`src/rtl/sync_fifo_param.sv`:
```
// sync_fifo_param
//   Single-clock FIFO with parameterised width/depth, occupancy count,
//   almost-full / almost-empty thresholds, overflow / underflow pulses and
//   an optional first-word-fall-through read mode.
//
// Ports
//   clk          rising-edge clock
//   rst          synchronous active-high reset
//   wr_en        write request, data_in captured when accepted
//   data_in      write data
//   rd_en        read request (FWFT: pop of the presented word)
//   data_out     read data (registered, or head word in FWFT mode)
//   empty        count == 0
//   full         count == DEPTH
//   almost_full  count >= AF_LEVEL
//   almost_empty count <= AE_LEVEL
//   count        occupancy 0..DEPTH
//   overflow     one-cycle pulse, write rejected
//   underflow    one-cycle pulse, read rejected
module sync_fifo_param #(
    parameter int WIDTH    = 8,
    parameter int DEPTH    = 8,
    parameter int AF_LEVEL = DEPTH - 2,
    parameter int AE_LEVEL = 2,
    parameter bit FWFT     = 1'b0
) (
    input  logic                       clk,
    input  logic                       rst,
    input  logic                       wr_en,
    input  logic [WIDTH-1:0]           data_in,
    input  logic                       rd_en,
    output logic [WIDTH-1:0]           data_out,
    output logic                       empty,
    output logic                       full,
    output logic                       almost_full,
    output logic                       almost_empty,
    output logic [$clog2(DEPTH):0]     count,
    output logic                       overflow,
    output logic                       underflow
);

    localparam int AW = $clog2(DEPTH);
    localparam int CW = AW + 1;

    localparam logic [CW-1:0] DEPTH_C = CW'(DEPTH);
    localparam logic [CW-1:0] AF_C    = CW'(AF_LEVEL);
    localparam logic [CW-1:0] AE_C    = CW'(AE_LEVEL);

    // Reject illegal configurations at elaboration time.
    if (WIDTH < 1) begin : g_bad_width
        $error("sync_fifo_param: WIDTH must be >= 1");
    end
    if (DEPTH < 2 || (DEPTH & (DEPTH - 1)) != 0) begin : g_bad_depth
        $error("sync_fifo_param: DEPTH must be a power of two >= 2");
    end
    if (AF_LEVEL < 1 || AF_LEVEL > DEPTH) begin : g_bad_af
        $error("sync_fifo_param: AF_LEVEL must be in 1..DEPTH");
    end
    if (AE_LEVEL < 0 || AE_LEVEL > DEPTH - 1) begin : g_bad_ae
        $error("sync_fifo_param: AE_LEVEL must be in 0..DEPTH-1");
    end

    logic [WIDTH-1:0] mem [DEPTH];
    logic [AW-1:0]    wr_ptr;
    logic [AW-1:0]    rd_ptr;
    logic             wa;
    logic             ra;

    // All status flags are pure decodes of the registered count.
    assign empty        = (count == '0);
    assign full         = (count == DEPTH_C);
    assign almost_full  = (count >= AF_C);
    assign almost_empty = (count <= AE_C);

    // A read frees a slot in the same edge, so a full FIFO can still take a
    // write alongside it. No bypass: a write never satisfies a read on empty.
    assign ra = rd_en && !empty;
    assign wa = wr_en && (!full || ra);

    // Storage is deliberately not reset.
    always_ff @(posedge clk) begin
        if (!rst && wa) begin
            mem[wr_ptr] <= data_in;
        end
    end

    always_ff @(posedge clk) begin
        if (rst) begin
            wr_ptr    <= '0;
            rd_ptr    <= '0;
            count     <= '0;
            overflow  <= 1'b0;
            underflow <= 1'b0;
        end else begin
            if (wa) wr_ptr <= wr_ptr + AW'(1);
            if (ra) rd_ptr <= rd_ptr + AW'(1);
            case ({wa, ra})
                2'b10:   count <= count + CW'(1);
                2'b01:   count <= count - CW'(1);
                default: count <= count;
            endcase
            overflow  <= wr_en && !wa;
            underflow <= rd_en && !ra;
        end
    end

    if (FWFT) begin : g_fwft
        // Head word is shown combinationally; zero while nothing is stored.
        always_comb begin
            data_out = '0;
            if (!empty) data_out = mem[rd_ptr];
        end
    end else begin : g_std
        // Registered read: word appears the cycle after the accepting edge
        // and holds until the next accepted read.
        always_ff @(posedge clk) begin
            if (rst) begin
                data_out <= '0;
            end else if (ra) begin
                data_out <= mem[rd_ptr];
            end
        end
    end

endmodule

```
`config.mk`:
```
export PLATFORM = asap7
export DESIGN_NAME = sync_fifo_param
export DESIGN_NICKNAME = d
export VERILOG_FILES = /design/src/rtl/sync_fifo_param.sv
export SDC_FILE = /design/constraint.sdc
export NUM_CORES = 1
export LEC_CHECK = 0
export BUFFER_PORTS_ARGS = -buffer_cell BUFx2_ASAP7_75t_R
export CAP_MARGIN = 20
export CORE_MARGIN = 1
export CORE_UTILIZATION = 30
export CORNER = BC
export DETAILED_ROUTE_END_ITERATION = 12
export PLACE_DENSITY = 0.49
export SLEW_MARGIN = 20
export SYNTH_ARGS = -nofsm -noshare
export SYNTH_HDL_FRONTEND = slang
export SYNTH_SLANG_ARGS = --single-unit
export TNS_END_PERCENT = 30
```
`constraint.sdc`:
```
# times in ps, capacitances in fF
create_clock -name clk -period 357 [get_ports clk]
set_input_delay 17.85 -clock clk [delete_from_list [all_inputs] [get_ports clk]]
set_output_delay 17.85 -clock clk [all_outputs]
set_load 5 [all_outputs]
```
# Word-level counts from Yosys, hierarchy flattened
# Memory sizes are Yosys's and may differ from the RTL's. A register that Yosys moved wholly into a read port is not among the register bits.
# Index checks and enable logic that the tools add are counted.
# classes
n_mux,3
n_lt_le_gt_ge,2
eq_ne,3
n_reduce_logical,13
n_addsub,4
# op_table
op,n
one-hot mux 4 bit (2 select lines),1
adder 3 x 1 -> 3 bit (second input constant),2
logical AND 1 bit,5
logical NOT 1 bit,5
adder 4 x 1 -> 4 bit (second input constant),1
== test 4 bit (second input constant),1
>= comparator 4 x 3 -> 1 bit (second input constant),1
less-or-equal comparator 4 x 2 -> 1 bit (second input constant),1
logical NOT 4 bit,1
subtractor 4 x 1 -> 4 bit (second input constant),1
== test 2 x 1 -> 1 bit (second input constant),1
== test 2 bit (second input constant),1
2-to-1 mux 1 bit,2
nonzero test 2 bit,1
logical OR 1 bit,1
# totals
input_bits,12
memories,1
mem_bits_rw,64
reg_bits,12
# memory_table
name,words,word_bits,rd,rd_clocked_by_memory_dff,write_ports,line_no,source
mem,8,8,1,1,1,63,logic [WIDTH-1:0] mem [DEPTH];

# Logic depth before layout (Yosys ltp)
# Gate-level depths: netlist (run 1).
# depth
word_depth,8
mapped_depth,9

# Worst setup path after synthesis (run 1)
# OpenSTA, ideal clock, no wires.
# synth_timing
path_type,reg-to-reg
from,register count[1]
to,register count[2]
path_stages_with_launch,9
arrival_ps,213.4
setup_ps,7.6
period_less_slack_ps,221.0
path_slack_ps,136.0
required_time_ps,349.4
path_cell_list,DFFHQNx1 > NAND3x2 > OA211x2 > BUFx3 > FAx1 > INVx1 > OR4x1 > OA211x2 > AO21x1
# synth_between
elab_chain_len,7
word_cells_on_any_way,13
# synth_lines
element,line_no,source
from (decl),37,"output logic [$clog2(DEPTH):0] count,"
from (signal assigned),98,2'b10: count <= count + CW'(1);
from (signal assigned),99,2'b01: count <= count - CW'(1);
from (signal assigned),100,default: count <= count;
logical NOT 4 bit,70,assign empty = (count == '0);
logical NOT 1 bit,77,assign ra = rd_en && !empty;
logical AND 1 bit,77,
logical OR 1 bit,78,assign wa = wr_en && (!full || ra);
logical AND 1 bit,78,
== test 2 x 1 -> 1 bit / == test 2 bit (equally long branches),97,"case ({wa, ra})"
one-hot mux 4 bit (2 select lines) / nonzero test 2 bit (equally long branches),-,
# Parallel ways exist; a longest one is shown, timed or not.
# A chain may end at the register's enable or synchronous reset.

# Final worst setup path (run 1)
# layout_timing
from,register count[0]
to,memory mem[1][7]
# layout_between
elab_chain_len,8
word_cells_on_any_way,10
# layout_lines
element,line_no,source
logical NOT 4 bit,70,
logical NOT 1 bit,77,
logical AND 1 bit,77,
logical OR 1 bit *,78,
logical AND 1 bit *,78,
logical AND 1 bit *,82,if (!rst && wa) begin
2-to-1 mux 1 bit *,82,
2-to-1 mux 1 bit (not written as such) *,83,mem[wr_ptr] <= data_in;
to (decl),63,
# Every way passes the cells marked *; elsewhere a longest branch is shown, timed or not.

==> reports/qor.yml, run 1 <==
rr_worst_depth: 4
cts_inserted_buffers: 9
die_w_um: 16.2
worstSetupStartpoint: "count[0]"
tightest_slew_ps: 132
io_pins: 30
worst_clock_skew_ps: 2.62
drc: 0
drt_pre_antenna_iters: 4
dp_hpwl_um: 899
syn-cell-area_sq_um: 60.3
yosys_warnings: 1
ys_seq_area_share_pct: 40.6
overflow: 0
drive_gt1_share_pct: 27.5
wl_per_cell_um: 2.17
grt_first_pass_wirelength_um: 2010
rows: 52
synth_nets: 515
tns_ps: 0
rsz0062_at_grt: "no"
p_switching_w: 0.000408
ys_ff_latch: 84
clock.fmax_mhz: 3930
port_buffers: 29
die-area_sq_um: 262
drtIter0Drc: 105
die_h_um: 16.2
initial_core_util_pct: 30.3
drv_slew: 0
power.density_nw_per_um2: 18400
leakage_nw: 40.0
setup_viol: 0
ant_nets: 0
fin_crit_sh_pct: 71.3
maxCapViolCount: 0
final_cell_mix: "INVx1 (88), DFFHQNx1 (83), AND3x1 (72), NAND2x1 (41)"
drt-total-wl_um: 1320
layout_commonest_cell: "INVx1"
p_int_w: 0.000761
core_sq_um: 199
vdd_drop_max_v: 0.00381
worstHoldPathType: "input port to flop"
cts_root_buf: "BUFx4"
hold_viol: 0
syn_inst: 502
pwr-share-comb_pct: 36.1
cts.sinks: 84
status: "finished, final reports clean"
route.m4.wl_um: 108
clk_latency_ps: 48
wl_m3_um: 569
clkTransAtPathRegs_ps: 18
finalCriticalPeriod_ps: 255
grt_pass1_vias: 3741
fillers: 988
hold_start: "data_in[4]"
slew_headroom_pct: 58.8
hold_path_depth: 3
gp_congestion: 0.545
crit_arrival_ps: 296
vias: 4167
switching_share_pct: 34.9
clkPwrFrac_pct: 19.2
area_growth_pct: 5.32
routedLengthm2_um: 626
viasPerCell: 6.83
worstPathMaxFanout: 39
critPathKind: "flop to flop"
htree_levels: 3
grtUsageTotal_pct: 6.20
cp-end-kind: "flop"
avgSynthCellArea_sq_um: 0.120
cts_tree: "built"
antennaDiodeCount: 0
worst_slack_ps: 102
cp-start-kind: "flop"
clock_path_buffers: 2
final_nets: 516
grt_max_degree: 40
place_ws_ps: 113
r2r_start: "count[0]"
p_seq_share_pct: 44.7
postCtsSetupBuffers: 0
synth_cell_types: 30
crit_required_ps: 398
-- what timing repair did --
action / in CTS / in global routing
hold buffers: 2 / 0
endpoints found under the setup margin: 0 / 0
gates resized for setup: 0 / 0
endpoints found under the hold margin: 2 / 0
-- state kept, by name (all words and copies together), names as in the netlist --
| signal | cells |
|---|---|
| wr_ptr | 3 |
| underflow | 1 |
| overflow | 1 |
| rd_ptr | 3 |
| count | 4 |
| data_out | 8 |
| mem | 64 |
-- worst paths after layout --
check,slack (ps),end
max,102,mem[1][7]
min,2,mem[6][4]
max reg2reg,102,mem[1][7]
min reg2reg,45,mem[7][5]
-- power by group through the flow --
stage	clock network [W]	logic, W	registers, W
2_1_floorplan	0	0.000419	0.000496
3_3_place_gp	0	0.000420	0.000537
3_5_place_dp	0	0.000421	0.000537
4_1_cts	0.000227	0.000422	0.000523
5_1_grt	0.000237	0.000439	0.000527
6_report	0.000224	0.000423	0.000523
-- cell usage after synthesis --
library cell	instances	area, sq um
OR5x1	2	0.233
OR4x1	4	0.408
AOI21x1	2	0.233
AO31x2	1	0.233
BUFx12f	1	0.262
OR3x1	17	1.49
FAx1	1	0.204
DFFHQNx1	84	24.5
BUFx4f	1	0.117
XNOR2x2	1	0.160
NAND2x1	41	3.59
INVx2	1	0.0583
XOR2x1	1	0.175
AO21x2	39	3.98
AND5x1	1	0.117
NOR2x1	14	1.22
BUFx2	30	2.19
BUFx6f	7	1.02
OAI21x1	3	0.350
OA211x2	39	4.55
AND3x1	72	6.30
NAND3x2	1	0.292
AO21x1	29	2.54
INVx1	88	3.85
AND4x1	1	0.102
OR2x2	2	0.175
AO32x1	8	0.933
BUFx3	4	0.350
OA21x2	3	0.306
AND2x2	4	0.350
-- worst max-delay path: stages, from the launching register on --
cell      delay [ps]
DFFHQNx1          62
NAND3x2           23
OA211x2           61
NAND2x1           54
AO21x2            25
-- layer usage --
| layer | vias to the layer above | share of wire (%) | global-route usage (%) |
|---|---|---|---|
| M7 | - | 0 | 0 |
| M6 | 0 | 0 | 0 |
| M5 | 0 | 1.3 | 1.44 |
| M4 | 17 | 8.2 | 2.00 |
| M3 | 250 | 43 | 10.8 |
| M2 | 2239 | 47 | 16.2 |
| M1 | 1661 | - | - |
-- cell families after synthesis --
group	synth area share, %
AND/OR/NAND/NOR	23.7
buffers and inverters	13.0
AO/OA/AOI/OAI	21.8
flip-flops	40.6
XOR/XNOR	0.556
adder cells (fa/ha/maj)	0.339
-- stage by stage --
stage | power [W] | util (%) | area (sq um) | hold slack (ps) | instances
after detailed placement | 0.000957 | 31.1 | 61.7 | 36.9 | 594
after global routing | 0.00120 | 32.0 | 63.5 | 0.743 | 610
final | 0.00117 | 32.0 | 63.5 | 2.01 | 610
after floorplan | 0.000915 | - | 60.3 | 17.3 | 502
after global placement | 0.000956 | 31.1 | 61.7 | 37.1 | 594
after CTS | 0.00117 | 32.0 | 63.5 | 0.807 | 610
-- layout make-up --
cell class	count	area, sq um	area share, %
inverter	89	3.91	6.16
multi-input combinational	286	27.9	44.0
clock buffer	13	1.53	2.41
tap	104	3.03	4.78
timing repair buffer	33	2.49	3.93
clock inverter	1	0.0729	0.115
sequential	84	24.5	38.6
Note: power is estimated with default switching activity, not from simulation.
==> run 2: changes to the inputs <==
--- a/config.mk
+++ b/config.mk
@@ -11,7 +11,7 @@
 export CORE_UTILIZATION = 30
 export CORNER = BC
 export DETAILED_ROUTE_END_ITERATION = 12
-export PLACE_DENSITY = 0.49
+export PLACE_DENSITY = 0.51
 export SLEW_MARGIN = 20
 export SYNTH_ARGS = -nofsm -noshare
 export SYNTH_HDL_FRONTEND = slang
==> constraint.sdc (replaced) <==
# times in ps, capacitances in fF
create_clock -name clk -period 215 [get_ports clk]
set_input_delay 10.75 -clock clk [delete_from_list [all_inputs] [get_ports clk]]
set_output_delay 10.75 -clock clk [all_outputs]
set_load 5 [all_outputs]
==> run 2 against run 1 <==
Against the previous run: critical path depth rose by 3; register-to-register slack lost 89 ps; sequential power rose by 55%; hold slack worse by 0.50 ps; worst setup slack worse by 89 ps; clock power is 84% higher; via count increased by 2.3%; sequential share of layout area fell by 1.9 points.
==> reports/qor.yml, run 2 (same netlist as run 1, synthesis figures left out) <==
status: "finished, final reports clean"  # unchanged
cp-end-kind: "flop"  # unchanged
htree_levels: 3  # unchanged
grt_pass1_vias: 3964  # was 3741
wl_per_cell_um: 1.93  # was 2.17 um
m3_usage_pct: 11.2  # was 10.8%
cts_tree: "built"  # unchanged
crit_arrival_ps: 251  # was 296 ps
vdd_drop_max_v: 0.00543  # was 0.00381 V
cts_root_buf: "BUFx4"  # unchanged
tightest_slew_ps: 99.6  # was 132 ps
dp_hpwl_um: 892  # was 899 um
cts_inserted_buffers: 9  # unchanged
m4_usage_pct: 2.11  # was 2.00%
die-area_sq_um: 262  # unchanged
core_sq_um: 199  # unchanged
layout_commonest_cell: "INVx1"  # unchanged
port_buffers: 29  # unchanged
ant_nets: 0  # unchanged
postCtsSetupBuffers: 0  # unchanged
rsz0062_at_grt: "no"  # unchanged
cp-start-kind: "flop"  # unchanged
worstPathMaxFanout: 6  # was 39
setup_viol: 0  # unchanged
drv_slew: 0  # unchanged
cts.sinks: 84  # unchanged
power.density_nw_per_um2: 30100  # was 18400 nW/um^2
clk_latency_ps: 49  # was 48 ps
viasPerCell: 6.60  # was 6.83
largest_reg_flops: 64  # unchanged
die_w_um: 16.2  # unchanged
final_nets: 550  # was 516
clock_path_buffers: 2  # unchanged
regMostFlops: "mem"  # unchanged
final_cell_mix: "INVx1 (88), DFFHQNx1 (82), AND3x1 (72), BUFx2 (43), NAND2x1 (41)"  # was INVx1 (88), DFFHQNx1 (83), AND3x1 (72), NAND2x1 (41)
clkTransAtPathRegs_ps: 19  # was 18 ps
drtIter0Drc: 132  # was 105
worst_clock_skew_ps: 2.70  # was 2.62 ps
hold_ws_ps: 1.52  # was 2.01 ps
grt_max_degree: 33  # was 40
worstHoldPathType: "input port to flop"  # unchanged
final_core_util_pct: 33.6  # was 32.0%
drt_pre_antenna_iters: 4  # unchanged
crit_required_ps: 265  # was 398 ps
gp_congestion: 0.544  # was 0.545
drc: 0  # unchanged
drive_gt1_share_pct: 32.5  # was 27.5%
drt-total-wl_um: 1250  # was 1320 um
hold_viol: 0  # unchanged
leakage_nw: 43.2  # was 40.0 nW
r2r_slack_ps: 14  # was 102 ps
initial_core_util_pct: 30.3  # unchanged
use_m2_pct: 14.1  # was 16.2%
critPathKind: "flop to flop"  # unchanged
global_route.peak_usage_layer: "M2"  # unchanged
rows: 52  # unchanged
vias: 4262  # was 4167
antennaDiodeCount: 0  # unchanged
maxCapViolCount: 0  # unchanged
overflow: 0  # unchanged
fin_crit_sh_pct: 93.6  # was 71.3%
clock.fmax_mhz: 4970  # was 3930 MHz
fillers: 973  # was 988
area_growth_pct: 10.9  # was 5.32%
tns_ps: 0  # unchanged
finalCriticalPeriod_ps: 201  # was 255 ps
die_h_um: 16.2  # unchanged
slew_headroom_pct: 68.9  # was 58.8%
grtUsageTotal_pct: 5.85  # was 6.20%
io_pins: 30  # unchanged
top_regs: "mem x64, data_out x8, count x4"  # unchanged
grt_first_pass_wirelength_um: 1960  # was 2010 um
==> run 2: final timing paths <==
kind,startpoint,to,depth (start not counted)
min,wr_en,overflow,5
min reg2reg,mem[7][5],mem[7][5],2
max,count[2],count[2],7
max reg2reg,count[2],count[2],7
==> run 2: timing repair <==
action	4_1_cts	5_1_grt
endpoints found under the setup margin	0	0
hold buffers	14	0
resized for setup	0	0
hold endpoints to repair	67	0
==> run 2: cell type report <==
type	count	area, sq um	share of cell area [%]
Clock buffer	14	1.74	2.60
Timing Repair Buffer	67	5.53	8.27
Tap cell	104	3.03	4.54
Sequential cell	84	24.5	36.7
Multi-Input combinational cell	286	27.9	41.8
Inverter	89	3.92	5.87
Clock inverter	2	0.146	0.218
==> run 2: power by group <==
part           total, W  leakage (nW)  switching, W  internal (W)
clock          0.000412          1.50      0.000212      0.000201
combinational  0.000789          27.9      0.000416      0.000372
sequential     0.000809          13.7     0.0000610      0.000748
total           0.00201          43.2      0.000689       0.00132
==> run 2: per-layer routing <==
| layer | wire, um | part of all wire (%) |
|---|---|---|
| M2 | 550 | 44 |
| M3 | 593 | 48 |
| M4 | 87 | 7.0 |
| M5 | 16 | 1.3 |
| M6 | 0 | 0 |
| M7 | 0 | 0 |
==> run 2: through the flow <==
step                area (sq um)  cells  power (W)  worst slack [ps]
finish                      66.8    646    0.00201              13.7
global route                66.8    646    0.00207              6.18
CTS                         66.8    646    0.00201              13.2
detailed placement          63.9    616    0.00161              8.74
global placement            63.9    616    0.00161              11.5
floorplan                   60.4    502    0.00152             0.347
==> run 2: worst max-delay path, stage by stage (launching register included) <==
cell	delay, ps
DFFHQNx1	49
NAND3x2	15
OA211x2	31
FAx1	18
INVx1	13
OR4x1	32
OA211x2	28
AO21x1	16
==> run 3: changes to the inputs <==
--- a/config.mk
+++ b/config.mk
@@ -7,11 +7,13 @@
 export LEC_CHECK = 0
 export BUFFER_PORTS_ARGS = -buffer_cell BUFx2_ASAP7_75t_R
 export CAP_MARGIN = 20
+export CELL_PAD_IN_SITES_DETAIL_PLACEMENT = 2
+export CELL_PAD_IN_SITES_GLOBAL_PLACEMENT = 2
 export CORE_MARGIN = 1
 export CORE_UTILIZATION = 30
 export CORNER = BC
 export DETAILED_ROUTE_END_ITERATION = 12
-export PLACE_DENSITY = 0.51
+export PLACE_DENSITY = 0.7
 export SLEW_MARGIN = 20
 export SYNTH_ARGS = -nofsm -noshare
 export SYNTH_HDL_FRONTEND = slang
==> run 3 against run 2 <==
Against the previous run: via count is 0.23% higher; count of clock-buffer cells in the layout increased by 1; clock skew rose by 0.44 ps; non-clock buffer count fell by 3; cell area fell by 0.89%; routed wire length increased by 17%; register-to-register slack lost 3 ps; critical path type unchanged; highest routed layer unchanged.
==> reports/qor.yml, run 3 (same netlist as run 1, synthesis figures left out) <==
status: "finished, final reports clean"  # unchanged
crit_arrival_ps: 252  # was 251 ps
die-area_sq_um: 262  # unchanged
antennaDiodeCount: 0  # unchanged
power.density_nw_per_um2: 30000  # was 30100 nW/um^2
die_w_um: 16.2  # unchanged
largest_reg_flops: 64  # unchanged
layout_commonest_cell: "INVx1"  # unchanged
regMostFlops: "mem"  # unchanged
clkTransAtPathRegs_ps: 19  # about the same
drv_slew: 0  # unchanged
ant_nets: 0  # unchanged
setup_viol: 0  # unchanged
hold_viol: 0  # unchanged
grt_first_pass_wirelength_um: 2250  # was 1960 um
cpMostUsedCell: "OA211x2"  # unchanged
vdd_drop_max_v: 0.00671  # was 0.00543 V
multi_input_area_sq_um: 27.9  # unchanged
tightest_slew_ps: 102  # was 99.6 ps
viasPerCell: 6.65  # was 6.60
port_buffers: 29  # unchanged
drt-total-wl_um: 1460  # was 1250 um
rsz0062_at_grt: "no"  # unchanged
power_w: 0.00199  # was 0.00201 W
drtIter0Drc: 108  # was 132
leakage_nw: 42.5  # was 43.2 nW
cp-start-kind: "flop"  # unchanged
seq_area_sq_um: 24.5  # unchanged
die_h_um: 16.2  # unchanged
cp-end-kind: "flop"  # unchanged
worstPathMaxFanout: 6  # unchanged
cts_root_buf: "BUFx4"  # unchanged
clock.fmax_mhz: 4900  # was 4970 MHz
cts.sinks: 84  # unchanged
slew_headroom_pct: 68.1  # was 68.9%
area_growth_pct: 9.87  # was 10.9%
drive_gt1_share_pct: 32.0  # was 32.5%
hold_path_depth: 5  # unchanged
clk_latency_ps: 49  # about the same
top_regs: "mem x64, data_out x8, count x4"  # unchanged
route.m4.wl_um: 59  # was 87 um
wl_m3_um: 717  # was 593 um
wl_per_cell_um: 2.28  # was 1.93 um
cpPeakStageDelay_ps: 49  # about the same
overflow: 0  # unchanged
vias: 4272  # was 4262
tns_ps: 0  # unchanged
clock_path_buffers: 2  # unchanged
worstHoldPathType: "input port to flop"  # unchanged
critPathKind: "flop to flop"  # unchanged
cts_inserted_buffers: 9  # unchanged
worst_clock_skew_ps: 3.14  # was 2.70 ps
final_cell_mix: "INVx1 (88), DFFHQNx1 (82), AND3x1 (72), BUFx2 (42), NAND2x1 (41)"  # was INVx1 (88), DFFHQNx1 (82), AND3x1 (72), BUFx2 (43), NAND2x1 (41)
rows: 52  # unchanged
io_pins: 30  # unchanged
initial_core_util_pct: 30.3  # unchanged
final_nets: 547  # was 550
crit_path_top_delay_cell: "DFFHQNx1"  # unchanged
grt_max_degree: 29  # was 33
crit_required_ps: 262  # was 265 ps
routedLengthm2_um: 662  # was 550 um
postCtsSetupBuffers: 0  # unchanged
grtUsageTotal_pct: 6.89  # was 5.85%
finalCriticalPeriod_ps: 204  # was 201 ps
rr_worst_depth: 7  # unchanged
htree_levels: 3  # unchanged
gp_congestion: 0.558  # was 0.544
drc: 0  # unchanged
fillers: 1141  # was 973
crit_chain: "NAND3x2, OA211x2, FAx1, INVx1, OR4x1, OA211x2, AO21x1"  # unchanged
maxCapViolCount: 0  # unchanged
dp_hpwl_um: 1050  # was 892 um
post_cts_resized: 0  # unchanged
grt_pass1_vias: 4357  # was 3964
fin_crit_sh_pct: 94.9  # was 93.6%
cts_tree: "built"  # unchanged
core_sq_um: 199  # unchanged
drt_pre_antenna_iters: 3  # was 4
[run 3: cell count changes in the layout (fill, tap and decap cells not counted)]
cell / previous run / this run
BUFx4f: 3 / 4
BUFx12: 2 / 1
BUFx3: 19 / 21
BUFx6f: 5 / 2
BUFx2: 43 / 42
INVx3: 3 / 1
[run 3: critical path: cells and delay by family (launching register included)]
kind / cells / cell delay (ps)
AND/OR/NAND/NOR: 2 / 46
adder cells (fa/ha/maj): 1 / 18
flip-flops: 1 / 49
AO/OA/AOI/OAI: 3 / 75
buffers and inverters: 1 / 13
[run 3: power by group]
part / switching (W) / leakage (nW) / internal (W) / total (W)
registers: 0.0000627 / 13.7 / 0.000748 / 0.000811
clock network: 0.000202 / 1.30 / 0.000182 / 0.000384
logic: 0.000425 / 27.5 / 0.000367 / 0.000792
total: 0.000690 / 42.5 / 0.00130 / 0.00199
[run 3: cell type report]
cell class              instances  area share, %
clock buffers                  15           2.55
inverters                      89           5.92
multi-input cells             286           42.2
flip-flops and latches         84           37.0
well taps                     104           4.58
repair buffers                 64           7.73
[run 3: layer usage]
metal	GRT usage, %	up-vias	part of all wire (%)
M7	0	-	0
M6	0	0	0
M5	1.37	0	1.7
M4	1.90	24	4.0
M3	14.3	114	49
M2	15.8	2409	45
M1	-	1725	-
[run 3: metrics by stage]
| stage | hold slack, ps | area [sq um] | utilization (%) | cells | setup slack, ps |
|---|---|---|---|---|---|
| after floorplan | 10.2 | 60.4 | - | 502 | 0.347 |
| after global placement | 29.2 | 63.7 | 32.0 | 615 | 10.4 |
| after detailed placement | 29.3 | 63.7 | 32.0 | 615 | 8.61 |
| after CTS | 0.689 | 66.1 | 33.3 | 641 | 10.9 |
| after global routing | 2.23 | 66.2 | 33.3 | 642 | 4.40 |
| final | 2.58 | 66.2 | 33.3 | 642 | 10.9 |
[run 3: worst paths after layout]
check | from | endpoint | slack (ps)
max | count[0] | count[2] | 11
max reg2reg | count[0] | count[2] | 11
min reg2reg | mem[5][5] | mem[5][5] | 45
min | wr_en | overflow | 3
[run 3: repair_timing]
item                                    CTS  global route
endpoints found under the hold margin    66             1
hold buffers                             11             1
endpoints found under the setup margin    0             0
